[src/rtl/cpu_types_pkg.sv]
// rtl/cpu_types_pkg.sv - shared CPU datapath types
package cpu_types_pkg;

    localparam int REG_W = 5;

    typedef logic [REG_W-1:0] regbits_t;

endpackage

[src/rtl/pipeline_ctrl_pkg.sv]
// rtl/pipeline_ctrl_pkg.sv - pipeline control states, control bundle and defaults
package pipeline_ctrl_pkg;

    typedef enum logic [1:0] {
        RUN      = 2'd0,
        MEM_WAIT = 2'd1,
        DRAIN    = 2'd2,
        HALTED   = 2'd3
    } hazard_state_t;

    // Bit positions inside the 4-bit stage enable / flush vectors
    localparam int STG_IF_ID  = 3;
    localparam int STG_ID_EX  = 2;
    localparam int STG_EX_MEM = 1;
    localparam int STG_MEM_WB = 0;

    typedef struct packed {
        logic       pc_enable;
        logic [3:0] enable;
        logic [3:0] flush;
        logic       halt_cpu;
    } hazard_ctl_t;

    // Everything held, nothing flushed: reset and HALTED baseline
    localparam hazard_ctl_t CTL_IDLE = '{pc_enable: 1'b0, enable: 4'b0000,
                                         flush: 4'b0000, halt_cpu: 1'b0};

    // Normal advance of every stage
    function automatic hazard_ctl_t ctl_advance();
        hazard_ctl_t c;
        c.pc_enable = 1'b1;
        c.enable    = 4'b1111;
        c.flush     = 4'b0000;
        c.halt_cpu  = 1'b0;
        return c;
    endfunction

endpackage

[src/rtl/load_use_detect.sv]
// rtl/load_use_detect.sv - detects an instruction in IF/ID reading a register loaded by ID/EX
module load_use_detect
    import cpu_types_pkg::*;
(
    input  logic     memread_ID_EX,
    input  regbits_t Rt_ID_EX,
    input  regbits_t Rs_IF_ID,
    input  regbits_t Rt_IF_ID,
    output logic     load_use
);

    // Register 0 is hardwired to zero, so a load into it never creates a dependency
    assign load_use = memread_ID_EX && (Rt_ID_EX != '0) &&
                      ((Rt_ID_EX == Rs_IF_ID) || (Rt_ID_EX == Rt_IF_ID));

endmodule

[src/rtl/hazard_ctrl.sv]
// rtl/hazard_ctrl.sv - pipeline hazard controller; HAZARD_PERF_EN adds stall/flush counters
module hazard_ctrl
    import cpu_types_pkg::*;
    import pipeline_ctrl_pkg::*;
#(
    parameter int CNT_W = 32
) (
    input  logic     CLK,
    input  logic     nRST,
    input  logic     ihit,
    input  logic     dhit,
    input  logic     dREN_EX_MEM,
    input  logic     dWEN_EX_MEM,
    input  logic     memread_ID_EX,
    input  regbits_t Rt_ID_EX,
    input  regbits_t Rs_IF_ID,
    input  regbits_t Rt_IF_ID,
    input  logic     branch_taken_EX,
    input  logic     halt_EX_MEM,
    input  logic     halt_MEM_WB,
    output logic     pc_enable,
    output logic     enable_IF_ID,
    output logic     enable_ID_EX,
    output logic     enable_EX_MEM,
    output logic     enable_MEM_WB,
    output logic     flush_IF_ID,
    output logic     flush_ID_EX,
    output logic     flush_EX_MEM,
    output logic     flush_MEM_WB,
    output logic     halt_cpu
`ifdef HAZARD_PERF_EN
    ,
    output logic [CNT_W-1:0] stall_cnt,
    output logic [CNT_W-1:0] flush_cnt
`endif
);

    hazard_state_t state_q, state_d;
    hazard_ctl_t   ctl;
    logic          mem_pend;
    logic          load_use;
    logic          br_flush;

    assign mem_pend = (dREN_EX_MEM | dWEN_EX_MEM) & ~dhit;

    load_use_detect u_load_use_detect (
        .memread_ID_EX (memread_ID_EX),
        .Rt_ID_EX      (Rt_ID_EX),
        .Rs_IF_ID      (Rs_IF_ID),
        .Rt_IF_ID      (Rt_IF_ID),
        .load_use      (load_use)
    );

    // Mealy control decode; a flushed stage keeps its enable high since the flush wins in the register
    always_comb begin
        ctl      = CTL_IDLE;
        state_d  = state_q;
        br_flush = 1'b0;
        case (state_q)
            RUN, MEM_WAIT: begin
                ctl     = ctl_advance();
                state_d = RUN;
                if (mem_pend) begin
                    ctl.pc_enable = 1'b0;
                    ctl.enable    = 4'b0001;
                    ctl.flush     = 4'b0001;
                    state_d       = MEM_WAIT;
                end else if (halt_EX_MEM) begin
                    ctl.pc_enable = 1'b0;
                    ctl.flush     = 4'b1110;
                    state_d       = DRAIN;
                end else if (branch_taken_EX) begin
                    // A load-use hit here is moot: the dependent instruction is flushed
                    ctl.pc_enable = ihit;
                    ctl.flush     = 4'b1100;
                    br_flush      = 1'b1;
                end else if (load_use) begin
                    ctl.pc_enable           = 1'b0;
                    ctl.enable[STG_IF_ID]   = 1'b0;
                    ctl.flush[STG_ID_EX]    = 1'b1;
                end else if (!ihit) begin
                    ctl.pc_enable           = 1'b0;
                    ctl.flush[STG_IF_ID]    = 1'b1;
                end
            end
            DRAIN: begin
                ctl           = ctl_advance();
                ctl.pc_enable = 1'b0;
                ctl.flush     = 4'b1110;
                if (halt_MEM_WB) begin
                    state_d = HALTED;
                end
            end
            HALTED: begin
                ctl.halt_cpu = 1'b1;
            end
            default: begin
                state_d = RUN;
            end
        endcase
        if (!nRST) begin
            ctl      = CTL_IDLE;
            br_flush = 1'b0;
        end
    end

    // State register; reset drops straight back to RUN from any state
    always_ff @(posedge CLK or negedge nRST) begin
        if (!nRST) begin
            state_q <= RUN;
        end else begin
            state_q <= state_d;
        end
    end

    assign pc_enable     = ctl.pc_enable;
    assign enable_IF_ID  = ctl.enable[STG_IF_ID];
    assign enable_ID_EX  = ctl.enable[STG_ID_EX];
    assign enable_EX_MEM = ctl.enable[STG_EX_MEM];
    assign enable_MEM_WB = ctl.enable[STG_MEM_WB];
    assign flush_IF_ID   = ctl.flush[STG_IF_ID];
    assign flush_ID_EX   = ctl.flush[STG_ID_EX];
    assign flush_EX_MEM  = ctl.flush[STG_EX_MEM];
    assign flush_MEM_WB  = ctl.flush[STG_MEM_WB];
    assign halt_cpu      = ctl.halt_cpu;

`ifdef HAZARD_PERF_EN
    logic [CNT_W-1:0] stall_cnt_q;
    logic [CNT_W-1:0] flush_cnt_q;

    // Saturating counters of PC stall cycles and branch flushes
    always_ff @(posedge CLK or negedge nRST) begin
        if (!nRST) begin
            stall_cnt_q <= '0;
            flush_cnt_q <= '0;
        end else begin
            if (!ctl.pc_enable && (state_q != HALTED) && (stall_cnt_q != '1)) begin
                stall_cnt_q <= stall_cnt_q + CNT_W'(1);
            end
            if (br_flush && (flush_cnt_q != '1)) begin
                flush_cnt_q <= flush_cnt_q + CNT_W'(1);
            end
        end
    end

    assign stall_cnt = stall_cnt_q;
    assign flush_cnt = flush_cnt_q;
`else
    // Keeps CNT_W referenced when the counters are compiled out
    logic [CNT_W-1:0] perf_unused;
    assign perf_unused = '0;
`endif

endmodule

[config.mk]
export PLATFORM = ihp-sg13g2
export DESIGN_NAME = hazard_ctrl
export DESIGN_NICKNAME = d
export VERILOG_FILES = /design/src/rtl/cpu_types_pkg.sv /design/src/rtl/pipeline_ctrl_pkg.sv /design/src/rtl/load_use_detect.sv /design/src/rtl/hazard_ctrl.sv
export SDC_FILE = /design/constraint.sdc
export NUM_CORES = 1
export LEC_CHECK = 0
export ABC_AREA = 1
export BUFFER_PORTS_ARGS = -buffer_cell sg13g2_buf_1
export CORE_AREA = 20 20 83 86
export CTS_CLUSTER_DIAMETER = 200
export DETAILED_ROUTE_END_ITERATION = 12
export DIE_AREA = 0 0 103 106
export GPL_TIMING_DRIVEN = 1
export PLACE_DENSITY_LB_ADDON = 0.12
export SLEW_MARGIN = 20
export SYNTH_ARGS = -nofsm -noshare
export SYNTH_HDL_FRONTEND = slang
export SYNTH_SLANG_ARGS = --single-unit
[constraint.sdc]
create_clock -name CLK -period 1.4 [get_ports CLK]
set_clock_uncertainty 0.15 [all_clocks]
set_input_delay 0.07 -clock CLK [delete_from_list [all_inputs] [get_ports CLK]]
set_output_delay 0.07 -clock CLK [all_outputs]
set_load 0.005 [all_outputs]
==> results by group, run 1 <==
Outcome
  – Status: finished clean

Logic synthesis
  – Distinct cells, synth: 14
  – Post-Synthesis Cells: 60
  – Synthesized area: 608 µm²
  – Top-area cell type share of the netlist area: 0.167
  – Area leader, netlist: xnor2_1
  – #FFs+latches synth: 2
  – Synth warn: 1
  – Syn_nets: 85
  – Top cells by area, synth: xnor2_1 (17%), dfrbpq_1 (16%), nor2_1 (14%), nand2_1 (12%), inv_1 (9.9%)
  – Mean Syn Cell Area: 10.1 µm²
  – Most common cell in the netlist: nor2_1
  – Top FF cell, synth: dfrbpq_1
  – Seq/Total Area, Yosys: 0.161
  – Top cells by count, synth: nor2_1 (12), inv_1 (11), nand2_1 (10), xnor2_1 (7), a21oi_1 (5)

Final layout
  – NumNets Final: 124
  – Share of cells above drive strength 1: 0.0515
  – Fillers: 297
  – Max reg flops: 2
  – # diodes: 0
  – Biggest register: state_q
  – Layout area overhead: 46.6%
  – Biggest regs: state_q: 2 flops

Placed design
  – Buffers on Ports: 34
  – HPWL Detailed: 1.84 mm
  – Routability cong.: 0.520

Die
  – Initial Util: 0.161
  – Number of I/O pins: 35
  – Die height: 106 µm
  – CORE AREA: 0.00377 mm²
  – Chip width: 103 µm
  – Tapcells: 0
  – Row cnt: 16
  – Die footprint: 0.0109 mm²

Timing
  – Tmin final: 1110 ps
  – Max-fanout violation count: 0
  – Worst-margin pin slew: 195 ps
  – Rel. slew slack: 0.922
  – Pins Over Slew Limit: 0
  – Fmax: 0.900 GHz
  – Setup total negative slack: 0 ps
  – Min Hold Slack: 40.7 ps
  – Final setup violation count: 0
  – RSZ-0062 raised after global routing: no
  – Final period utilization: 0.794
  – Final Hold Fails: 0

Clock tree
  – Worst-skew pair later-pin latency: 130 ps
  – Setup bufs post-CTS: 0
  – CTS clock-pin slew for the worst setup and hold paths: 20 ps
  – Clock buffer depth: 2
  – CTS tree: done
  – Root buffer cell: buf_2
  – PostCTS Resize Cnt: 0
  – Inserted Clock Buffers: 3
  – CTS Hold Buffers Added: 1
  – H-Tree Depth: 1
  – # clock sinks: 2

Route
  – DR vias: 431
  – Metal2 wire length: 965 µm
  – DR WL Metal4: 0 µm
  – Final wirelength: 1.97 mm
  – DR WL Metal3: 1.00 mm
  – 1st-iter DRT viols: 4
  – DR WL/cell: 20.3 µm
  – Number of routed nets with antenna violations: 0
  – Drt drc: 0
  – DR pass1 iterations: 3
  – Vias per std cell: 4.44

Power and ir drop
  – NetSw: 130 µW
  – Max VDD drop: 2.76 mV
  – Pwr/cell area: 393 mW/mm²
  – Int Pwr: 220 µW
  – Sw Ratio: 0.372
  – Clock share of power: 0.171
  – Combinational group share of total power: 0.482
  – Pleak: 177 nW
  – Register share of total power: 0.346

GRT
  – Residual overflow from global routing: 0
  – First-pass GRT wire length: 3.08 mm
  – GRT Overall Usage: 0.0263
  – Largest net degree at the start of global routing: 6
  – Initial antenna violation count: 0
  – Vias in the first global route: 528

Critical path
  – Worst Path Required: 1180 ps
  – FF-to-FF setup slack: 600 ps
  – R2R depth: 4
  – Worst setup path class: flop to primary output
  – WP data arrival: 890 ps
  – CP max FO: 4
  – Crit Reg-Reg Startpoint: state_q[1]$_DFFE_PN0P_
  – Crit path launch type: flop
  – CP endpoint kind: primary output
  – R2R Path End: state_q[1]$_DFFE_PN0P_

Min path
  – Worst min-delay path class: primary input to asynchronous set/reset pin

Flow run
  – MaxCap Viol Count: 0
==> kinds of logic (layout without fill, tap and decap cells) <==
logic type	Yosys count	in the layout	synth area share
compound gates	8	8	0.122
flops	2	2	0.161
buf+inv	12	49	0.110
simple gates	28	28	0.367
xor+xnor	10	10	0.239
==> power by group through the flow <==
stage / clock [mW] / sequential [mW] / combinational, mW
3_5_place_dp: 0 / 0.122 / 0.172
5_1_grt: 0.0687 / 0.123 / 0.200
2_1_floorplan: 0 / 0.117 / 0.0976
6_report: 0.0599 / 0.121 / 0.169
3_3_place_gp: 0 / 0.123 / 0.172
4_1_cts: 0.0621 / 0.121 / 0.175
==> stage by stage <==
step	util	total power, mW	cells	area [µm²]	worst slack (ps)
finish	0.236	0.350	97	891	289
global route	0.236	0.392	97	891	166
CTS	0.236	0.358	97	891	268
detailed placement	0.225	0.294	93	847	371
global placement	0.225	0.295	93	847	381
floorplan	-	0.214	60	608	566
==> area by class of cell <==
| type | count | area, µm² | area share |
|---|---|---|---|
| timing repair buffer | 35 | 263 | 0.295 |
| clock buffer | 3 | 27.2 | 0.0305 |
| sequential | 2 | 98.0 | 0.110 |
| multi-input combinational | 46 | 443 | 0.497 |
| inverter | 11 | 59.9 | 0.0672 |
==> cell usage in the layout (no fill, tap or decap) <==
cell type,count
buf_1,34
nor2_1,12
inv_1,11
nand2_1,10
xnor2_1,7
a21oi_1,5
xor2_1,3
nor3_1,3
buf_2,3
o21ai_1,2
dfrbpq_1,2
nand2_2,1
nor3_2,1
nand3_1,1
a22oi_1,1
dlygate4sd3_1,1
==> worst max-delay path, stage by stage (launching register included) <==
cell      delay, ps
dfrbpq_1        210
inv_1            70
nor2_1          130
o21ai_1         160
a21oi_1         100
buf_1           100
==> metal layers <==
| layer | global-route usage | part of all wire |
|---|---|---|
| Metal2 | 0.0616 | 0.49 |
| Metal3 | 0.0458 | 0.51 |
| Metal4 | 0 | 0 |
| Metal5 | 0 | 0 |
==> how the worst max path moves through the flow <==
| stage | slack [ps] | startpoint | to | cells after the start |
|---|---|---|---|---|
| finish | 290 | state_q[1]$_DFFE_PN0P_ | flush_IF_ID | 5 |
| CTS | 270 | state_q[1]$_DFFE_PN0P_ | flush_IF_ID | 5 |
| detailed placement | 370 | Rt_ID_EX[3] | pc_enable | 10 |
| global route | 170 | state_q[1]$_DFFE_PN0P_ | flush_IF_ID | 7 |
| floorplan | 570 | state_q[1]$_DFFE_PN0P_ | enable_ID_EX | 5 |
| global placement | 380 | Rt_ID_EX[3] | enable_IF_ID | 10 |
Note: power is estimated with default switching activity, not from simulation.
==> inputs of run 2 (changes only) <==
==> constraint.sdc (replaced) <==
create_clock -name CLK -period 1 [get_ports CLK]
set_clock_uncertainty 0.15 [all_clocks]
set_input_delay 0.05 -clock CLK [delete_from_list [all_inputs] [get_ports CLK]]
set_output_delay 0.05 -clock CLK [all_outputs]
set_load 0.005 [all_outputs]
==> run 2 against run 1 <==
  * Via count increased by 6.3%
  * Flip-flop and latch count unchanged
  * Global-route usage increased by 0.067 points
  * Clock power increased by 42%
  * Core utilization increased by 5.3 points
  * Clock-buffer cell count unchanged
  * Wire length increased by 6.4%
  * Worst hold slack got worse by 10 ps
  * Design area increased by 23%
==> results by group, run 2 (synthesis results as in run 1) <==
Outcome
  – Status: finished clean

GRT
  – First-pass GRT wire length: 3.15 mm
  – GRT Overall Usage: 0.0270
  – Residual overflow from global routing: 0
  – Largest net degree at the start of global routing: 5
  – Initial antenna violation count: 0
  – Vias in the first global route: 516

Critical path
  – CP endpoint kind: primary output
  – Worst Path Required: 800 ps
  – Top delay family on crit path: flip-flops
  – Worst setup path class: flop to primary output
  – WP data arrival: 770 ps
  – Critical-path cell list: nand2_2, nand2_2, inv_2, o21ai_1, a21oi_1, buf_2
  – CP bufs+invs: 2
  – Crit path launch type: flop
  – Worst path slowest cell: dfrbpq_2
  – Crit path largest cell delay: 200 ps
  – CP most frequent cell: nand2_2
  – CP max FO: 4

Final layout
  – Final Non-Filler Cells: 103
  – # diodes: 0
  – Biggest regs: state_q: 2 flops
  – Share of cells above drive strength 1: 0.272
  – Layout area overhead: 79.7%
  – Biggest register: state_q
  – Fillers: 268
  – Commonest cells after routing, fill and taps aside: buf_1 (30), buf_2 (9), inv_1 (8), nor2_1 (8), xnor2_1 (7)
  – Commonest non-fill, non-tap cell in the layout: buf_1
  – Max reg flops: 2
  – NumNets Final: 130

Clock tree
  – CTS clock-pin slew for the worst setup and hold paths: 20 ps
  – Clock buffer depth: 2
  – Worst-skew pair later-pin latency: 130 ps
  – CTS tree: done
  – Root buffer cell: buf_2
  – Inserted Clock Buffers: 3
  – # clock sinks: 2
  – H-Tree Depth: 1

Min path
  – Worst min-delay path class: primary input to flop

Route
  – 1st-iter DRT viols: 5
  – Drt drc: 0
  – DR vias: 458
  – DR pass1 iterations: 3
  – Vias per std cell: 4.45
  – DR WL/cell: 20.3 µm
  – Final wirelength: 2.09 mm
  – Number of routed nets with antenna violations: 0

Timing
  – Final setup violation count: 0
  – Final Hold Fails: 0
  – RSZ-0062 raised after global routing: yes
  – Rel. slew slack: 0.919
  – Worst-margin pin slew: 203 ps
  – Pins Over Slew Limit: 0
  – Min Hold Slack: 30.3 ps
  – Tmin final: 966 ps
  – Final period utilization: 0.966
  – Fmax: 1.04 GHz
  – Max-fanout violation count: 0

Placed design
  – HPWL Detailed: 1.82 mm
  – Buffers on Ports: 34
  – # placed instances: 96
  – Routability cong.: 0.524

Die
  – Die footprint: 0.0109 mm²
  – Chip width: 103 µm
  – CORE AREA: 0.00377 mm²
  – Row cnt: 16
  – Number of I/O pins: 35
  – Die height: 106 µm
  – Tapcells: 0
  – Initial Util: 0.161

Power and ir drop
  – Pleak: 174 nW
  – Pwr/cell area: 541 mW/mm²
  – Power Total: 591 µW
  – Max VDD drop: 3.34 mV

Flow run
  – MaxCap Viol Count: 0
[run 2: cell types whose count changed in the layout (fill, tap and decap cells not counted), moves of 3 or more]
cell	change
buf_1	-4
buf_2	+6
inv_2	+3
nand2_2	+4
nor2_1	-4
nor2_2	+4
inv_1	-3
nand2_1	-4
[run 2: through the flow]
stage               setup slack (ps)  utilization  instance area, µm²  TNS [ps]
global route                   -44.8        0.289                1090      -160
detailed placement              24.7        0.230                 869         0
global placement                28.8        0.230                 869         0
finish                          34.1        0.289                1090         0
floorplan                        186            -                 608         0
CTS                            0.257        0.248                 936         0
[run 2: worst paths after layout]
kind,endpoint,cells after the start,start,slack (ps)
max,flush_IF_ID,6,state_q[1]$_DFFE_PN0P_,30
min,state_q[0]$_DFFE_PN0P_,4,dhit,30
max reg2reg,state_q[1]$_DFFE_PN0P_,5,state_q[1]$_DFFE_PN0P_,220
min reg2reg,state_q[1]$_DFFE_PN0P_,2,state_q[1]$_DFFE_PN0P_,180
max in group asynchronous,state_q[1]$_DFFE_PN0P_,2,nRST,590
min in group asynchronous,state_q[0]$_DFFE_PN0P_,2,nRST,80
[run 2: tightest hold or removal path, delay by kind of cell]
kind | cells | cell delay, ps
AOI/OAI and AO/OA | 2 | 100
buffers and inverters | 2 | 120
[run 2: what timing repair did]
action,in CTS,in global routing
resized for setup,4,25
pin swaps,1,12
setup buffers,2,1
endpoints found under the setup margin,6,7
hold buffers,1,0
endpoints found under the hold margin,1,0
[run 2: layout make-up]
type	instances	area, µm²	share of cell area
Timing Repair Buffer	41	426	0.390
Sequential cell	2	102	0.0930
Clock buffer	3	27.2	0.0249
Multi-Input combinational cell	46	472	0.432
Inverter	11	65.3	0.0598
[run 2: per-layer routing]
metal,routed length (µm),track usage,up-vias
Metal2,1110,0.0690,188
Metal5,0,0,-
Metal3,985,0.0428,0
Metal1,-,-,270
Metal4,0,0,0
[run 2: where the power goes]
group          internal (mW)  total, mW  switching [mW]
Clock                 0.0581     0.0851          0.0269
Sequential             0.156      0.183          0.0272
Combinational          0.160      0.322           0.162
Total                  0.374      0.591           0.216
==> inputs of run 3 (changes only) <==
--- a/config.mk
+++ b/config.mk
@@ -5,7 +5,6 @@
 export SDC_FILE = /design/constraint.sdc
 export NUM_CORES = 1
 export LEC_CHECK = 0
-export ABC_AREA = 1
 export BUFFER_PORTS_ARGS = -buffer_cell sg13g2_buf_1
 export CORE_AREA = 20 20 83 86
 export CTS_CLUSTER_DIAMETER = 200
==> run 3 against run 2 <==
  * The flow now finishes with violations (negative setup slack)
  * Total power shrank 56%
  * Largest cell class unchanged
  * Largest power group is now registers
  * Flip-flop and latch count is the same
  * Design area shrank 5.5%
  * Critical endpoint is now flush_ID_EX
  * Core utilization shrank 1.6 points
  * Register-to-register slack gained 60 ps
==> results by group, run 3 <==
Placed design
  – HPWL Detailed: 1.73 mm
  – Dpl cell area: 844 µm²
  – Routability cong.: 0.541
  – # placed instances: 87
  – Buffers on Ports: 34

Die
  – Die height: 106 µm
  – Chip width: 103 µm
  – Initial Util: 0.145
  – Tapcells: 0
  – Number of I/O pins: 35
  – Die footprint: 0.0109 mm²
  – Row cnt: 16
  – CORE AREA: 0.00377 mm²

GRT
  – GRT Overall Usage: 0.0246
  – Vias in the first global route: 435
  – Initial antenna violation count: 0
  – First-pass GRT wire length: 2.81 mm
  – Residual overflow from global routing: 0
  – Largest net degree at the start of global routing: 6

Critical path
  – Worst path slowest cell: dfrbpq_2
  – Worst setup path class: flop to primary output
  – CP endpoint kind: primary output
  – Critical-path cell list: nor2b_2, buf_2, nor3_2, buf_2, o21ai_1, and2_1, buf_2
  – Worst Path Required: 800 ps
  – Crit path launch type: flop
  – WP data arrival: 860 ps
  – Critical path depth in cells: 7
  – CP max FO: 3
  – R2R depth: 4
  – Top delay family on crit path: buffers and inverters
  – Crit Reg-Reg Startpoint: state_q[1]$_DFFE_PN0P_
  – Setup crit start: state_q[1]$_DFFE_PN0P_
  – CP most frequent cell: buf_2
  – CP bufs+invs: 3
  – Crit path largest cell delay: 180 ps

Timing
  – Final period utilization: 1.06
  – Pins Over Slew Limit: 0
  – Fmax: 0.945 GHz
  – Max-fanout violation count: 0
  – Rel. slew slack: 0.919
  – RSZ-0062 raised after global routing: yes
  – PnR worst setup slack: -57.7 ps
  – Final setup violation count: 7
  – Final Hold Fails: 0
  – Worst-margin pin slew: 204 ps
  – Tmin final: 1060 ps

Logic synthesis
  – Synth warn: 1
  – Top cells by area, synth: xor2_1 (27%), dfrbpq_1 (18%), o21ai_1 (10%), nor2_1 (8.0%), inv_1 (5.0%)
  – Syn_nets: 71
  – Top-area cell type share of the netlist area: 0.266
  – Top cells by count, synth: xor2_1 (10), nor2_1 (6), o21ai_1 (6), inv_1 (5)
  – Mean Syn Cell Area: 11.9 µm²
  – Area leader, netlist: xor2_1
  – Distinct cells, synth: 16
  – Synthesized area: 546 µm²
  – #FFs+latches synth: 2
  – Post-Synthesis Cells: 46
  – Top FF cell, synth: dfrbpq_1
  – Most common cell in the netlist: xor2_1
  – Seq/Total Area, Yosys: 0.179

Clock tree
  – Root buffer cell: buf_2
  – Worst-skew pair later-pin latency: 130 ps
  – CTS clock-pin slew for the worst setup and hold paths: 20 ps
  – H-Tree Depth: 1
  – Inserted Clock Buffers: 3
  – # clock sinks: 2
  – Clock buffer depth: 2
  – CTS tree: done

Final layout
  – Biggest regs: state_q: 2 flops
  – Biggest register: state_q
  – # diodes: 0
  – Share of cells above drive strength 1: 0.260
  – NumNets Final: 127
  – Post-route cell area: 0.00103 mm²
  – Commonest non-fill, non-tap cell in the layout: buf_1
  – Final Non-Filler Cells: 100
  – Final core utilization: 0.274
  – Commonest cells after routing, fill and taps aside: buf_1 (39), buf_2 (14), xor2_1 (10), o21ai_1 (6), inv_1 (5)
  – Register area: 102 µm²
  – Max reg flops: 2
  – Area of the multi-input gates: 454 µm²
  – Fillers: 289
  – Layout area overhead: 89.0%

Route
  – Number of routed nets with antenna violations: 0
  – DR vias: 433
  – Drt drc: 0
  – Final wirelength: 2.07 mm
  – 1st-iter DRT viols: 12
  – DR WL/cell: 20.7 µm
  – Vias per std cell: 4.33
  – DR pass1 iterations: 4

Flow run
  – MaxCap Viol Count: 0

Min path
  – Hold Crit Start: halt_EX_MEM
  – Worst min-delay path class: primary input to flop
  – Hold depth: 2

Outcome
  – Status: finished, violations left
  – Failing checks: negative setup slack

Power and ir drop
  – Max VDD drop: 0.402 mV
  – Pwr/cell area: 252 mW/mm²
  – Pleak: 172 nW
## run 3: cell types whose count changed after synthesis, sizes merged, moves of 2 or more
cell | before | now
a21o | 0 | 2
inv | 11 | 5
nand2 | 11 | 0
nor2 | 12 | 6
nor2b | 0 | 2
o21ai | 2 | 6
xnor2 | 7 | 0
xor2 | 3 | 10
## run 3: worst paths after layout
kind / end / slack, ps
setup / recovery: flush_ID_EX / -60
min in group asynchronous: state_q[1]$_DFFE_PN0P_ / 60
max in group asynchronous: state_q[0]$_DFFE_PN0P_ / 620
hold reg to reg: state_q[0]$_DFFE_PN0P_ / 230
hold / removal: state_q[1]$_DFFE_PN0P_ / 7
setup reg to reg: state_q[0]$_DFFE_PN0P_ / 280
## run 3: what timing repair did
action                                 in CTS  in global routing
hold buffers                                1                  0
pin swaps                                   2                  7
setup endpoints to repair                   7                  7
endpoints found under the hold margin       1                  0
resized for setup                           9                 13
cloned                                      0                  0
setup buffers                               5                  4
## run 3: cells by family after synthesis
kind of cell / count (synthesis) / share of synthesized area
AOI/OAI and AO/OA: 13 / 0.242
DFF: 2 / 0.179
buffers and inverters: 6 / 0.0631
and+or+nand+nor: 15 / 0.249
xor gates and xnor gates: 10 / 0.266
## run 3: per-stage QoR
stage	setup TNS (ps)	setup WS [ps]	total power, mW	hold WS [ps]
after floorplan	0	121	0.129	-2.99
after global placement	-172	-50.8	0.171	104
after detailed placement	-125	-40.5	0.170	109
after CTS	-241	-62.4	0.262	2.92
after global routing	-616	-124	0.275	16.0
final	-182	-57.7	0.260	6.84
## run 3: routing by layer
metal | vias to the layer above | routed length (µm) | global-route usage
Metal4 | 0 | 4 | 0
Metal3 | 2 | 830 | 0.0382
Metal5 | - | 0 | 0
Metal1 | 266 | - | -
Metal2 | 165 | 1230 | 0.0639
## run 3: cell type report
class                   instances  share of cell area
flip-flops and latches          2              0.0984
repair buffers                 52               0.409
clock buffers                   3              0.0264
inverters                       5              0.0264
multi-input cells              38               0.439
## run 3: worst register-to-register path, stage by stage, from the launching register on
cell and delay (ps):
dfrbpq_2 190, buf_1 80, buf_8 80, o21ai_1 50, o21ai_1 40
## run 3: power by group
part	switching, mW	total (mW)	internal, mW
Clock	0.0259	0.0841	0.0580
Sequential	0.00000000876	0.0974	0.0974
Combinational	0.0376	0.0789	0.0413
Total	0.0635	0.260	0.197
